<file path="config.mk">
export PLATFORM = ihp-sg13g2
export DESIGN_NAME = jtag_tap
export DESIGN_NICKNAME = d
export VERILOG_FILES = /design/src/rtl/jtag_pkg.sv /design/src/rtl/jtag_tap_fsm.sv /design/src/rtl/jtag_tap.sv
export SDC_FILE = /design/constraint.sdc
export NUM_CORES = 1
export LEC_CHECK = 0
export BUFFER_PORTS_ARGS = -buffer_cell sg13g2_buf_4
export CAP_MARGIN = 15
export CORE_AREA = 25 25 137 140
export CTS_CLUSTER_SIZE = 8
export DETAILED_ROUTE_END_ITERATION = 10
export DIE_AREA = 0 0 162 165
export MAX_ROUTING_LAYER = Metal4
export PLACE_DENSITY_LB_ADDON = 0.25
export SLEW_MARGIN = 20
export SYNTH_ARGS = -nofsm -noshare
export SYNTH_HDL_FRONTEND = slang
export SYNTH_SLANG_ARGS = --single-unit
</file>
<file path="constraint.sdc">
create_clock -name clk -period 1.5 [get_ports clk]
set_input_delay 0.075 -clock clk [delete_from_list [all_inputs] [get_ports clk]]
set_output_delay 0.075 -clock clk [all_outputs]
set_load 0.02 [all_outputs]
</file>
<file path="src/rtl/jtag_pkg.sv">
// Shared types and instruction codes for the JTAG TAP controller.
// The state encodings are fixed because tap_state is observed externally.
package jtag_pkg;

    typedef enum logic [3:0] {
        TLR    = 4'd0,
        RTI    = 4'd1,
        SEL_DR = 4'd2,
        CAP_DR = 4'd3,
        SH_DR  = 4'd4,
        EX1_DR = 4'd5,
        PAU_DR = 4'd6,
        EX2_DR = 4'd7,
        UPD_DR = 4'd8,
        SEL_IR = 4'd9,
        CAP_IR = 4'd10,
        SH_IR  = 4'd11,
        EX1_IR = 4'd12,
        PAU_IR = 4'd13,
        EX2_IR = 4'd14,
        UPD_IR = 4'd15
    } tap_state_t;

    typedef enum logic [1:0] {
        DR_BYPASS,
        DR_IDCODE,
        DR_USER
    } dr_sel_t;

    localparam logic [3:0] INSTR_IDCODE = 4'b0001;
    localparam logic [3:0] INSTR_USER   = 4'b0010;
    localparam logic [3:0] INSTR_BYPASS = 4'b1111;

endpackage

</file>
<file path="src/rtl/jtag_tap_fsm.sv">
// IEEE 1149.1 TAP state machine: TMS-driven state register, next-state
// logic and the decoded per-state strobes used by the scan registers.
module jtag_tap_fsm
    import jtag_pkg::*;
(
    input  logic       clk,
    input  logic       rst_n,
    input  logic       tms,
    output tap_state_t state,
    output logic       capture_dr,
    output logic       shift_dr,
    output logic       update_dr,
    output logic       capture_ir,
    output logic       shift_ir,
    output logic       update_ir,
    output logic       tlr
);

    tap_state_t state_nxt;

    // NOTE: sequential state uses non-blocking assignments so every flop
    // samples the pre-edge values regardless of process ordering.
    always_ff @(posedge clk or negedge rst_n) begin
        if (!rst_n) begin
            state <= TLR;
        end else begin
            state <= state_nxt;
        end
    end

    // NOTE: state_nxt is assigned before the case so no path leaves it
    // unassigned, which would otherwise infer a latch.
    always_comb begin
        state_nxt = state;
        case (state)
            TLR:    state_nxt = tms ? TLR    : RTI;
            RTI:    state_nxt = tms ? SEL_DR : RTI;
            SEL_DR: state_nxt = tms ? SEL_IR : CAP_DR;
            CAP_DR: state_nxt = tms ? EX1_DR : SH_DR;
            SH_DR:  state_nxt = tms ? EX1_DR : SH_DR;
            EX1_DR: state_nxt = tms ? UPD_DR : PAU_DR;
            PAU_DR: state_nxt = tms ? EX2_DR : PAU_DR;
            EX2_DR: state_nxt = tms ? UPD_DR : SH_DR;
            UPD_DR: state_nxt = tms ? SEL_DR : RTI;
            SEL_IR: state_nxt = tms ? TLR    : CAP_IR;
            CAP_IR: state_nxt = tms ? EX1_IR : SH_IR;
            SH_IR:  state_nxt = tms ? EX1_IR : SH_IR;
            EX1_IR: state_nxt = tms ? UPD_IR : PAU_IR;
            PAU_IR: state_nxt = tms ? EX2_IR : PAU_IR;
            EX2_IR: state_nxt = tms ? UPD_IR : SH_IR;
            UPD_IR: state_nxt = tms ? SEL_DR : RTI;
            default: state_nxt = TLR;
        endcase
    end

    assign capture_dr = (state == CAP_DR);
    assign shift_dr   = (state == SH_DR);
    assign update_dr  = (state == UPD_DR);
    assign capture_ir = (state == CAP_IR);
    assign shift_ir   = (state == SH_IR);
    assign update_ir  = (state == UPD_IR);
    assign tlr        = (state == TLR);

endmodule

</file>
<file path="src/rtl/jtag_tap.sv">
// JTAG TAP with instruction register, IDCODE, BYPASS and a USER scan
// register exposing parallel capture/update ports to on-chip logic.
module jtag_tap
    import jtag_pkg::*;
#(
    parameter int          IR_WIDTH   = 4,
    parameter logic [31:0] IDCODE_VAL = 32'h1000_0FFF,
    parameter int          USER_WIDTH = 8
) (
    input  logic                  clk,
    input  logic                  rst_n,
    input  logic                  tms,
    input  logic                  tdi,
    output logic                  tdo,
    output logic                  tdo_en,
    input  logic [USER_WIDTH-1:0] user_in,
    output logic [USER_WIDTH-1:0] user_out,
    output logic                  user_update,
    output logic [3:0]            tap_state
);

    localparam logic [IR_WIDTH-1:0] IR_IDCODE  = IR_WIDTH'(INSTR_IDCODE);
    localparam logic [IR_WIDTH-1:0] IR_USER    = IR_WIDTH'(INSTR_USER);
    localparam logic [IR_WIDTH-1:0] IR_BYPASS  = IR_WIDTH'(INSTR_BYPASS);
    localparam logic [IR_WIDTH-1:0] IR_CAPTURE = IR_WIDTH'(1);

    tap_state_t state;
    logic capture_dr, shift_dr, update_dr;
    logic capture_ir, shift_ir, update_ir, tlr;

    logic [IR_WIDTH-1:0]   ir_shift;
    logic [IR_WIDTH-1:0]   ir_reg;
    logic [31:0]           idcode_shift;
    logic                  bypass_reg;
    logic [USER_WIDTH-1:0] user_shift;
    dr_sel_t               dr_sel;

    jtag_tap_fsm u_fsm (
        .clk        (clk),
        .rst_n      (rst_n),
        .tms        (tms),
        .state      (state),
        .capture_dr (capture_dr),
        .shift_dr   (shift_dr),
        .update_dr  (update_dr),
        .capture_ir (capture_ir),
        .shift_ir   (shift_ir),
        .update_ir  (update_ir),
        .tlr        (tlr)
    );

    assign tap_state = state;

    // Instruction register: shift stage plus the update stage that drives decode.
    always_ff @(posedge clk or negedge rst_n) begin
        if (!rst_n) begin
            ir_shift <= '0;
            ir_reg   <= IR_IDCODE;
        end else begin
            if (capture_ir) begin
                ir_shift <= IR_CAPTURE;
            end else if (shift_ir) begin
                ir_shift <= {tdi, ir_shift[IR_WIDTH-1:1]};
            end
            if (tlr) begin
                ir_reg <= IR_IDCODE;
            end else if (update_ir) begin
                ir_reg <= ir_shift;
            end
        end
    end

    always_comb begin
        dr_sel = DR_BYPASS;
        case (ir_reg)
            IR_IDCODE: dr_sel = DR_IDCODE;
            IR_USER:   dr_sel = DR_USER;
            IR_BYPASS: dr_sel = DR_BYPASS;
            default:   dr_sel = DR_BYPASS;
        endcase
    end

    // Only the selected data register captures or shifts; the others hold.
    always_ff @(posedge clk or negedge rst_n) begin
        if (!rst_n) begin
            idcode_shift <= '0;
            bypass_reg   <= 1'b0;
            user_shift   <= '0;
        end else begin
            case (dr_sel)
                DR_IDCODE: begin
                    if (capture_dr)    idcode_shift <= IDCODE_VAL;
                    else if (shift_dr) idcode_shift <= {tdi, idcode_shift[31:1]};
                end
                DR_USER: begin
                    if (capture_dr)    user_shift <= user_in;
                    else if (shift_dr) user_shift <= {tdi, user_shift[USER_WIDTH-1:1]};
                end
                default: begin
                    if (capture_dr)    bypass_reg <= 1'b0;
                    else if (shift_dr) bypass_reg <= tdi;
                end
            endcase
        end
    end

    always_ff @(posedge clk or negedge rst_n) begin
        if (!rst_n) begin
            user_out    <= '0;
            user_update <= 1'b0;
        end else begin
            user_update <= update_dr && (dr_sel == DR_USER);
            if (update_dr && (dr_sel == DR_USER)) begin
                user_out <= user_shift;
            end
        end
    end

    // tdo comes straight from flops so the first bit is valid on entry to Shift.
    always_comb begin
        tdo = 1'b0;
        if (shift_ir) begin
            tdo = ir_shift[0];
        end else if (shift_dr) begin
            case (dr_sel)
                DR_IDCODE: tdo = idcode_shift[0];
                DR_USER:   tdo = user_shift[0];
                default:   tdo = bypass_reg;
            endcase
        end
    end

    assign tdo_en = shift_ir | shift_dr;

endmodule
</file>
* Yosys cells after proc, flatten, opt, wreduce, memory -nomap -nowiden
Cells that the tools add are included.
Widths: inputs -> output; s select.
** Word-level totals
- Flip-flop bits (word level) :: 62
** Cells by class
- Eq/ne operators :: 19
- Mux-type cells :: 27
- Bitwise gates (word level) :: 2
- Reduce and logical (&&, ||, !) cells :: 12
** Operator list (count)
- $mux 32 :: 2
- $pmux 4 s12 :: 1
- $eq 4x4->1 const B :: 8
- $mux 4 :: 8
- $eq 4x3->1 const B :: 4
- $mux 8 :: 2
- $eq 4x2->1 const B :: 3
- $eq 4x1->1 const B :: 2
- $mux 1 :: 7
- $mux 2 :: 3
- $mux 3 :: 2
- $reduce_and 2->1 :: 3
- $reduce_bool 2->1 :: 3
- $reduce_or 2->1 :: 3
- $logic_not 4->1 :: 1
- $pmux 2 s2 :: 1
- $reduce_or 3->1 :: 1
- $eq 2x1->1 const B :: 1
- $eq 2x2->1 const B :: 1
- $pmux 1 s2 :: 1
- $logic_and 1x1->1 :: 1
- $not 1->1 :: 1
- $or 1x1->1 :: 1

* Longest topological paths before layout
Gate-level depths: netlist (run 1).
- Depth in word-level cells :: 6
- Mapped depth :: 8
- Gate-level depth less buffers :: 4

* By module
Synthesis (run 1) repeated with hierarchy kept, for this count alone.
** Unflattened totals
- Cells, all modules :: 302
- Area total of the unflattened synthesis :: 5346.9 µm²
** By module, submodules not included
- jtag_tap :: times used 1, cells an instance 250, area each 4633.9 µm², seq. area each 2841.4 µm²
- jtag_tap_fsm :: times used 1, cells an instance 52, area each 713.0 µm², seq. area each 196.0 µm²

* Worst setup path after synthesis (run 1)
OpenSTA, ideal clock, no wires.
- Path kind :: register to register
- Start :: register u_fsm.state[0]
- End :: register idcode_shift[10]
- Library setup time :: 0.122 ns
- Arrival time :: 1.129 ns
- Required time :: 1.378 ns
- Setup slack :: 0.249 ns
- Cell stages (with the launch flop) :: 8
- Buffers on the path :: 3
- Path through :: dfrbpq_1 buf_2 nor2b_1 nand3_1 buf_2 a21oi_2 buf_8 mux2_1
** On the way
- Word-level cells in the longest chain between the ends :: 3
** Ends and longest elaborated chain
- from (decl) :: RTL line jtag_tap_fsm.sv:9 : output tap_state_t state,
- from (signal assigned) :: RTL line jtag_tap_fsm.sv:27 : state <= state_nxt;
- $eq 4x2->1 / $eq 4x3->1 (equally long branches) :: RTL line jtag_tap_fsm.sv:56, jtag_tap_fsm.sv:57
- $reduce_bool 2->1 (no source line)
- $reduce_and 2->1 (no source line)
- to (signal assigned) :: RTL line jtag_tap.sv:93 : else if (shift_dr) idcode_shift <= {tdi, idcode_shift[31:1]};
- to (decl) :: RTL line jtag_tap.sv:33 : logic [31:0] idcode_shift;
Several ways; a longest one is shown, not always the timed one.
A chain may end at the register's enable or synchronous reset.

* Worst setup path after layout (run 1)
- Start :: register u_fsm.state[0]
- End :: register user_shift[5]
** On the way
- Word-level cells in the longest chain between the ends :: 3
** Ends and longest elaborated chain
- $eq 4x2->1 / $eq 4x3->1 (equally long branches) :: RTL line jtag_tap_fsm.sv:56, jtag_tap_fsm.sv:57
- $reduce_bool 2->1 (no source line)
- $reduce_and 2->1 (no source line)
- to (signal assigned) :: RTL line jtag_tap.sv:96 : if (capture_dr) user_shift <= user_in;
- to (signal assigned) :: RTL line jtag_tap.sv:97 : else if (shift_dr) user_shift <= {tdi, user_shift[USER_WIDTH-1:1]};
- to (decl) :: RTL line jtag_tap.sv:35 : logic [USER_WIDTH-1:0] user_shift;
Several ways; a longest one is shown, not always the timed one.

==> out/qor.yml, run 1 <==
crit_slowest_cell: "nand3_1"
antenna_found_initial: 0
busiest_layer: "Metal2"
critical_path_buf_inv_count: 2
startpoint_type: "flop"
maxCapViolations: 0
swShare: 0.224
yosys-top-cells-area: "dfrbpq_1, mux2_1, o21ai_1"
hpwl_um: 6060
synth_top_cell_by_area: "dfrbpq_1"
grt_pass1_wl_um: 13500
worst_slew_pin_slew_ps: 255
root_buffer: "buf_4"
synth_warnings: 1
power_frac_seq: 0.533
routed_via_density: 5.96
die_area_mm2: 0.0267
comb_power_share: 0.232
nFillCells: 712
cts.clk_slew.worst_paths_ps: 30
die_h_um: 165
finalHoldViolCount: 0
rows: 30
grt_overflow_total: 0
die_w_um: 162
p_int_mw: 4.12
fmax_mhz: 769
period_share: 0.867
path_cells: "nor2b_1, nand3_1, buf_1, buf_1, mux2_1, mux2_1"
drv_fanout: 1
setup_violations: 0
critical_path.max_stage_delay_ps: 230
seq_area_frac_synth: 0.568
yosysMostFrequentCell: "dfrbpq_1"
cp_max_fo: 7
metal3_usage: 0.0705
synth_commonest_cells: "dfrbpq_1, mux2_1, o21ai_1"
required_ps: 1710
drt_wl_total_um: 8050
cts.repair.resized: 0
p_clk_frac: 0.235
maxSlewViolCount: 0
synth_top_area_frac: 0.568
vias: 2056
grt_util_all_layers: 0.0626
clk_path_buf_depth: 2
largestRegisters: "idcode_shift x32, user_out x8, user_shift x8"
use_metal2: 0.115
net-switching-power_mw: 1.19
drt-wirelength-per-cell_um: 23.3
critPathCaptureType: "flop"
syn_inst: 278
cts_setup_buffers: 0
top_register: "idcode_shift"
clock_latency_ps: 330
pin_count: 27
globalplace.congestion: 0.605
grt_start_max_net_pins: 17
synth_seq_cells: 62
finalSetupTns_ps: 0
nets: 357
numPlacedInstances: 323
power.density_mw_per_mm2: 841
grtUsagemetal4: 0
p_leak_nw: 435
netlist_area_mm2: 0.00535
h-tree-depth: 4
crit_family: "simple AND/OR/NAND/NOR gates"
n_antenna_cell: 0
taps: 0
antenna_left: 0
synth_area_per_cell_um2: 19.2
drtIter0Drc: 91
portBuffers: 26
violations: "max-fanout violations"
hp-class: "input pin to flop"
synth_fp_nets: 290
largest_reg_flops: 32
ir_drop_mv: 6.63
firstDrtPassIters: 4
area_growth_pct: 18.1
fin_skew_ps: 5.01
arrival_ps: 1510
cts_tree: "built"
drive_gt1_frac: 0.148
cts_made_buffers: 17
core_area_mm2: 0.0126
status: "complete, but fails checks"
post-route-drc-count: 0
rsz0062_at_grt: "false"
clock-sinks: 62
power_mw: 5.31
synth_flop_cell: "dfrbpq_1"
grt_pass1_vias: 2228
max_slew_margin: 0.898
synth_cell_types: 27
setup.worst_path.class: "flop to flop"
start_util: 0.423
fin_cells: 345
min_period_ps: 1300
metrics by stage:
step / cell area [um^2] / hold slack (ps) / setup slack, ps / util
2_1_floorplan: 5350 / 172 / 249 / -
3_3_place_gp: 5860 / 268 / 223 / 0.464
5_1_grt: 6310 / 14.3 / 82.7 / 0.500
6_report: 6310 / 36.9 / 200 / 0.500
3_5_place_dp: 5860 / 273 / 194 / 0.464
4_1_cts: 6310 / 21.3 / 183 / 0.500
power by group through the flow:
| stage | Sequential (mW) | Clock [mW] | Combinational, mW |
|---|---|---|---|
| after floorplan | 2.84 | 0 | 0.896 |
| after global placement | 2.85 | 0 | 1.21 |
| after detailed placement | 2.86 | 0 | 1.23 |
| after CTS | 2.83 | 1.28 | 1.24 |
| after global routing | 2.86 | 1.35 | 1.37 |
| final | 2.83 | 1.25 | 1.23 |
area by class of cell:
cell class	count	area [um^2]	share of cell area
Clock buffer	17	392	0.0621
Clock inverter	2	10.9	0.00172
Inverter	22	120	0.0190
Multi-Input combinational cell	175	2010	0.318
Sequential cell	62	3040	0.481
Timing Repair Buffer	67	744	0.118
path summary, 6_finish.rpt:
path	slack, ps	startpoint	end	cells after the start
hold reg to reg	290	idcode_shift[18]	idcode_shift[17]	2
setup / recovery	200	u_fsm.state[0]	user_shift[5]	6
min in group asynchronous	310	rst_n	idcode_shift[24]	2
hold / removal	40	user_in[7]	user_shift[7]	3
setup reg to reg	200	u_fsm.state[0]	user_shift[5]	6
max in group asynchronous	650	rst_n	idcode_shift[27]	4
worst reg2reg max path, stage by stage (launching register included):
cell	delay (ps)
dfrbpq_1	200
nor2b_1	150
nand3_1	230
buf_1	170
buf_1	160
mux2_1	150
mux2_1	110
placed cells by master, fill, tap and decap left out, types with 3 or more instances in the layout:
cell / synthesis / routed
dfrbpq_1: 62 / 62
mux2_1: 40 / 40
buf_1: 12 / 34
o21ai_1: 31 / 31
buf_4: 0 / 28
inv_1: 22 / 24
nand4_1: 20 / 20
nand2_1: 19 / 19
nand2b_1: 19 / 19
buf_8: 2 / 18
nor2_1: 9 / 9
nand3_1: 6 / 6
a21oi_1: 5 / 5
nor2b_1: 4 / 4
a22oi_1: 4 / 4
nor3_1: 4 / 4
dlygate4sd3_1: 0 / 3
timing repair:
action	CTS	global route
hold endpoints to repair	6	0
hold buffers	3	0
endpoints found under the setup margin	0	0
layer usage:
metal / routed length, um / vias up
Metal1: - / 1158
Metal2: 4520 / 883
Metal3: 3490 / 15
Metal4: 36 / 0
Metal5: 0 / -
cells by family after synthesis:
logic type	count (synthesis)	share of synthesized area
mux	40	0.136
flops	62	0.568
simple gates	90	0.157
xor+xnor	2	0.00543
compound gates	43	0.0774
buf+inv	41	0.0560
Power figures use the tool's default switching activity.
==> run 2: changes to the inputs <==
- ABC_AREA: default -> 1
- CORE_AREA: 25 25 137 140 -> 25 25 135 138
- DIE_AREA: 0 0 162 165 -> 0 0 160 163
==> run 2 against run 1 <==
Effect of this change:
- the run still ends with max-fanout violations unresolved
- sequential power rose by 5%
- wire length rose by 2.9%
- clock skew fell by 3.2 ps
- maximum frequency fell by 0.70%
- flip-flop and latch count did not move
- cell count rose by 16%
- worst hold slack got worse by 24 ps
- die area fell by 2.4%
==> out/qor.yml, run 2 <==
top_register: "idcode_shift"  # unchanged
die_area_mm2: 0.0261  # was 0.0267 mm^2
grt_pass1_wl_um: 13600  # was 13500 um
route.metal3.wl_um: 3410  # was 3490 um
power_mw: 5.50  # was 5.31 mW
seq_area_frac_synth: 0.582  # was 0.568
synth_top_cell_by_area: "dfrbpq_1"  # unchanged
vias: 2212  # was 2056
synth_top_area_frac: 0.582  # was 0.568
taps: 0  # unchanged
startpoint_type: "flop"  # unchanged
hpwl_um: 6210  # was 6060 um
globalplace.congestion: 0.600  # was 0.605
antenna_left: 0  # unchanged
netlist_area_mm2: 0.00522  # was 0.00535 mm^2
wl_metal2_um: 4810  # was 4520 um
crit_slowest_cell: "dfrbpq_1"  # was nand3_1
min_period_ps: 1310  # was 1300 ps
arrival_ps: 1510  # about the same
required_ps: 1700  # was 1710 ps
critPathCaptureType: "flop"  # unchanged
grt_overflow_total: 0  # unchanged
fin_skew_ps: 1.77  # was 5.01 ps
drv_fanout: 1  # unchanged
area_growth_pct: 18.7  # was 18.1%
status: "complete, but fails checks"  # unchanged
synth_fp_nets: 341  # was 290
antenna_found_initial: 0  # unchanged
h-tree-depth: 4  # unchanged
cts_setup_buffers: 0  # unchanged
synth_area_per_cell_um2: 15.9  # was 19.2 um^2
grt_util_all_layers: 0.0647  # was 0.0626
rows: 29  # was 30
synth_seq_cells: 62  # unchanged
grt_start_max_net_pins: 17  # unchanged
critical_path.max_stage_delay_ps: 230  # about the same
drtIter0Drc: 140  # was 91
maxSlewViolCount: 0  # unchanged
cts_made_buffers: 17  # unchanged
final_cell_mix: "o21ai_1, dfrbpq_1, inv_1"  # was dfrbpq_1, mux2_1, buf_1
cts.repair.resized: 0  # unchanged
critical_path_buf_inv_count: 2  # unchanged
crit_family: "simple AND/OR/NAND/NOR gates"  # unchanged
firstDrtPassIters: 4  # unchanged
p_leak_nw: 398  # was 435 nW
setup_violations: 0  # unchanged
pin_count: 27  # unchanged
synth_cell_types: 24  # was 27
finalSetupTns_ps: 0  # unchanged
power.density_mw_per_mm2: 887  # was 841 mW/mm^2
grt_pass1_vias: 2204  # was 2228
cts_tree: "built"  # unchanged
synth_warnings: 1  # unchanged
cts.clk_slew.worst_paths_ps: 30  # about the same
clk_path_buf_depth: 2  # unchanged
drt_wl_total_um: 8280  # was 8050 um
yosys-top-cells-area: "dfrbpq_1, o21ai_1, nand2_1"  # was dfrbpq_1, mux2_1, o21ai_1
n_antenna_cell: 0  # unchanged
drt-wirelength-per-cell_um: 20.7  # was 23.3 um
root_buffer: "buf_4"  # unchanged
largest_reg_flops: 32  # unchanged
finalHoldViolCount: 0  # unchanged
clock-sinks: 62  # unchanged
worst_slew_pin_slew_ps: 234  # was 255 ps
synth_commonest_cells: "o21ai_1, dfrbpq_1, inv_1"  # was dfrbpq_1, mux2_1, o21ai_1
fmax_mhz: 764  # was 769 MHz
rsz0062_at_grt: "false"  # unchanged
drive_gt1_frac: 0.143  # was 0.148
path_cells: "nor2_1, nand2_1, nand2_2, and2_1, buf_2, buf_4, nand3_1, o21ai_1"  # was nor2b_1, nand3_1, buf_1, buf_1, mux2_1, mux2_1
mostFrequentLayoutCell: "o21ai_1"  # was dfrbpq_1
hp-class: "input pin to flop"  # unchanged
core_area_mm2: 0.0120  # was 0.0126 mm^2
period_share: 0.873  # was 0.867
max_slew_margin: 0.907  # was 0.898
post-route-drc-count: 0  # unchanged
synth_flop_cell: "dfrbpq_1"  # unchanged
clock_latency_ps: 330  # about the same
routed_via_density: 5.53  # was 5.96
maxCapViolations: 0  # unchanged
nets: 412  # was 357
cp_max_fo: 8  # was 7
die_w_um: 160  # was 162 um
largestRegisters: "idcode_shift x32, user_out x8, user_shift x8"  # unchanged
syn_inst: 329  # was 278
violations: "max-fanout violations"  # unchanged
start_util: 0.435  # was 0.423
portBuffers: 26  # unchanged
die_h_um: 163  # was 165 um
metal4RoutedLength_um: 59  # was 36 um
yosysMostFrequentCell: "o21ai_1"  # was dfrbpq_1
ir_drop_mv: 10.6  # was 6.63 mV
setup.worst_path.class: "flop to flop"  # unchanged
## run 2: cell types whose count changed in the layout (fill, tap and decap cells not counted), sizes merged, moves of 5 or more
cell and change:
buf -5, mux2 -39, nor2 +10, a21oi +8, nand3 +17, nand4 -20
nand2 +34, nand2b -18, inv +37, o21ai +36
## run 2: report_power, final
| part | switching (mW) | internal (mW) | total (mW) |
|---|---|---|---|
| Combinational | 0.776 | 0.501 | 1.28 |
| Sequential | 0.164 | 2.80 | 2.97 |
| Clock | 0.446 | 0.806 | 1.25 |
| Total | 1.39 | 4.11 | 5.50 |
## run 2: final timing paths
kind / from / end / slack, ps / cells past startpoint
max in group asynchronous: rst_n / idcode_shift[10] / 660 / 4
worst max-delay path: u_fsm.state[1] / idcode_shift[12] / 190 / 8
worst max register to register: u_fsm.state[1] / idcode_shift[12] / 190 / 8
min in group asynchronous: rst_n / idcode_shift[15] / 320 / 2
worst min-delay path: user_in[1] / user_shift[1] / 10 / 5
worst min register to register: idcode_shift[16] / idcode_shift[15] / 290 / 2
## run 2: kinds of logic (layout without fill, tap and decap cells)
kind of cell,after synthesis,count (layout),share of synthesized area
flip-flops,62,62,0.582
buffers and inverters,73,144,0.0959
AND/OR/NAND/NOR,109,109,0.172
AO/OA/AOI/OAI,84,84,0.147
multiplexers,1,1,0.00348
## run 2: layout make-up
type,instances,area [um^2]
Fill cell,687,5800
Sequential cell,62,3040
Multi-Input combinational cell,194,1680
Timing Repair Buffer,66,753
Clock buffer,17,392
Inverter,59,323
Clock inverter,2,10.9
## run 2: what timing repair did
| action | CTS | global route |
|---|---|---|
| endpoints found under the setup margin | 0 | 0 |
| endpoints found under the hold margin | 13 | 0 |
| hold buffers | 7 | 0 |
## run 2: worst register-to-register path, stage by stage (launching register included)
cell and delay (ps):
dfrbpq_1 230, nor2_1 130, nand2_1 130, nand2_2 80
and2_1 180, buf_2 160, buf_4 130, nand3_1 80
o21ai_1 60
## run 2: metal layers
metal / global-route usage / part of all wire / up-vias
Metal4: 0 / 0.0071 / 0
Metal5: - / 0 / -
Metal3: 0.0699 / 0.41 / 16
Metal2: 0.123 / 0.58 / 952
Metal1: - / - / 1244
## run 2: per-stage QoR
stage	hold WS, ps	setup WS, ps	area (um^2)	util	cells
detailed placement	254	211	5680	0.474	374
finish	12.4	191	6200	0.517	400
CTS	1.44	181	6200	0.517	400
floorplan	172	394	5220	-	329
global route	2.37	60.5	6200	0.517	400
global placement	254	242	5680	0.474	374
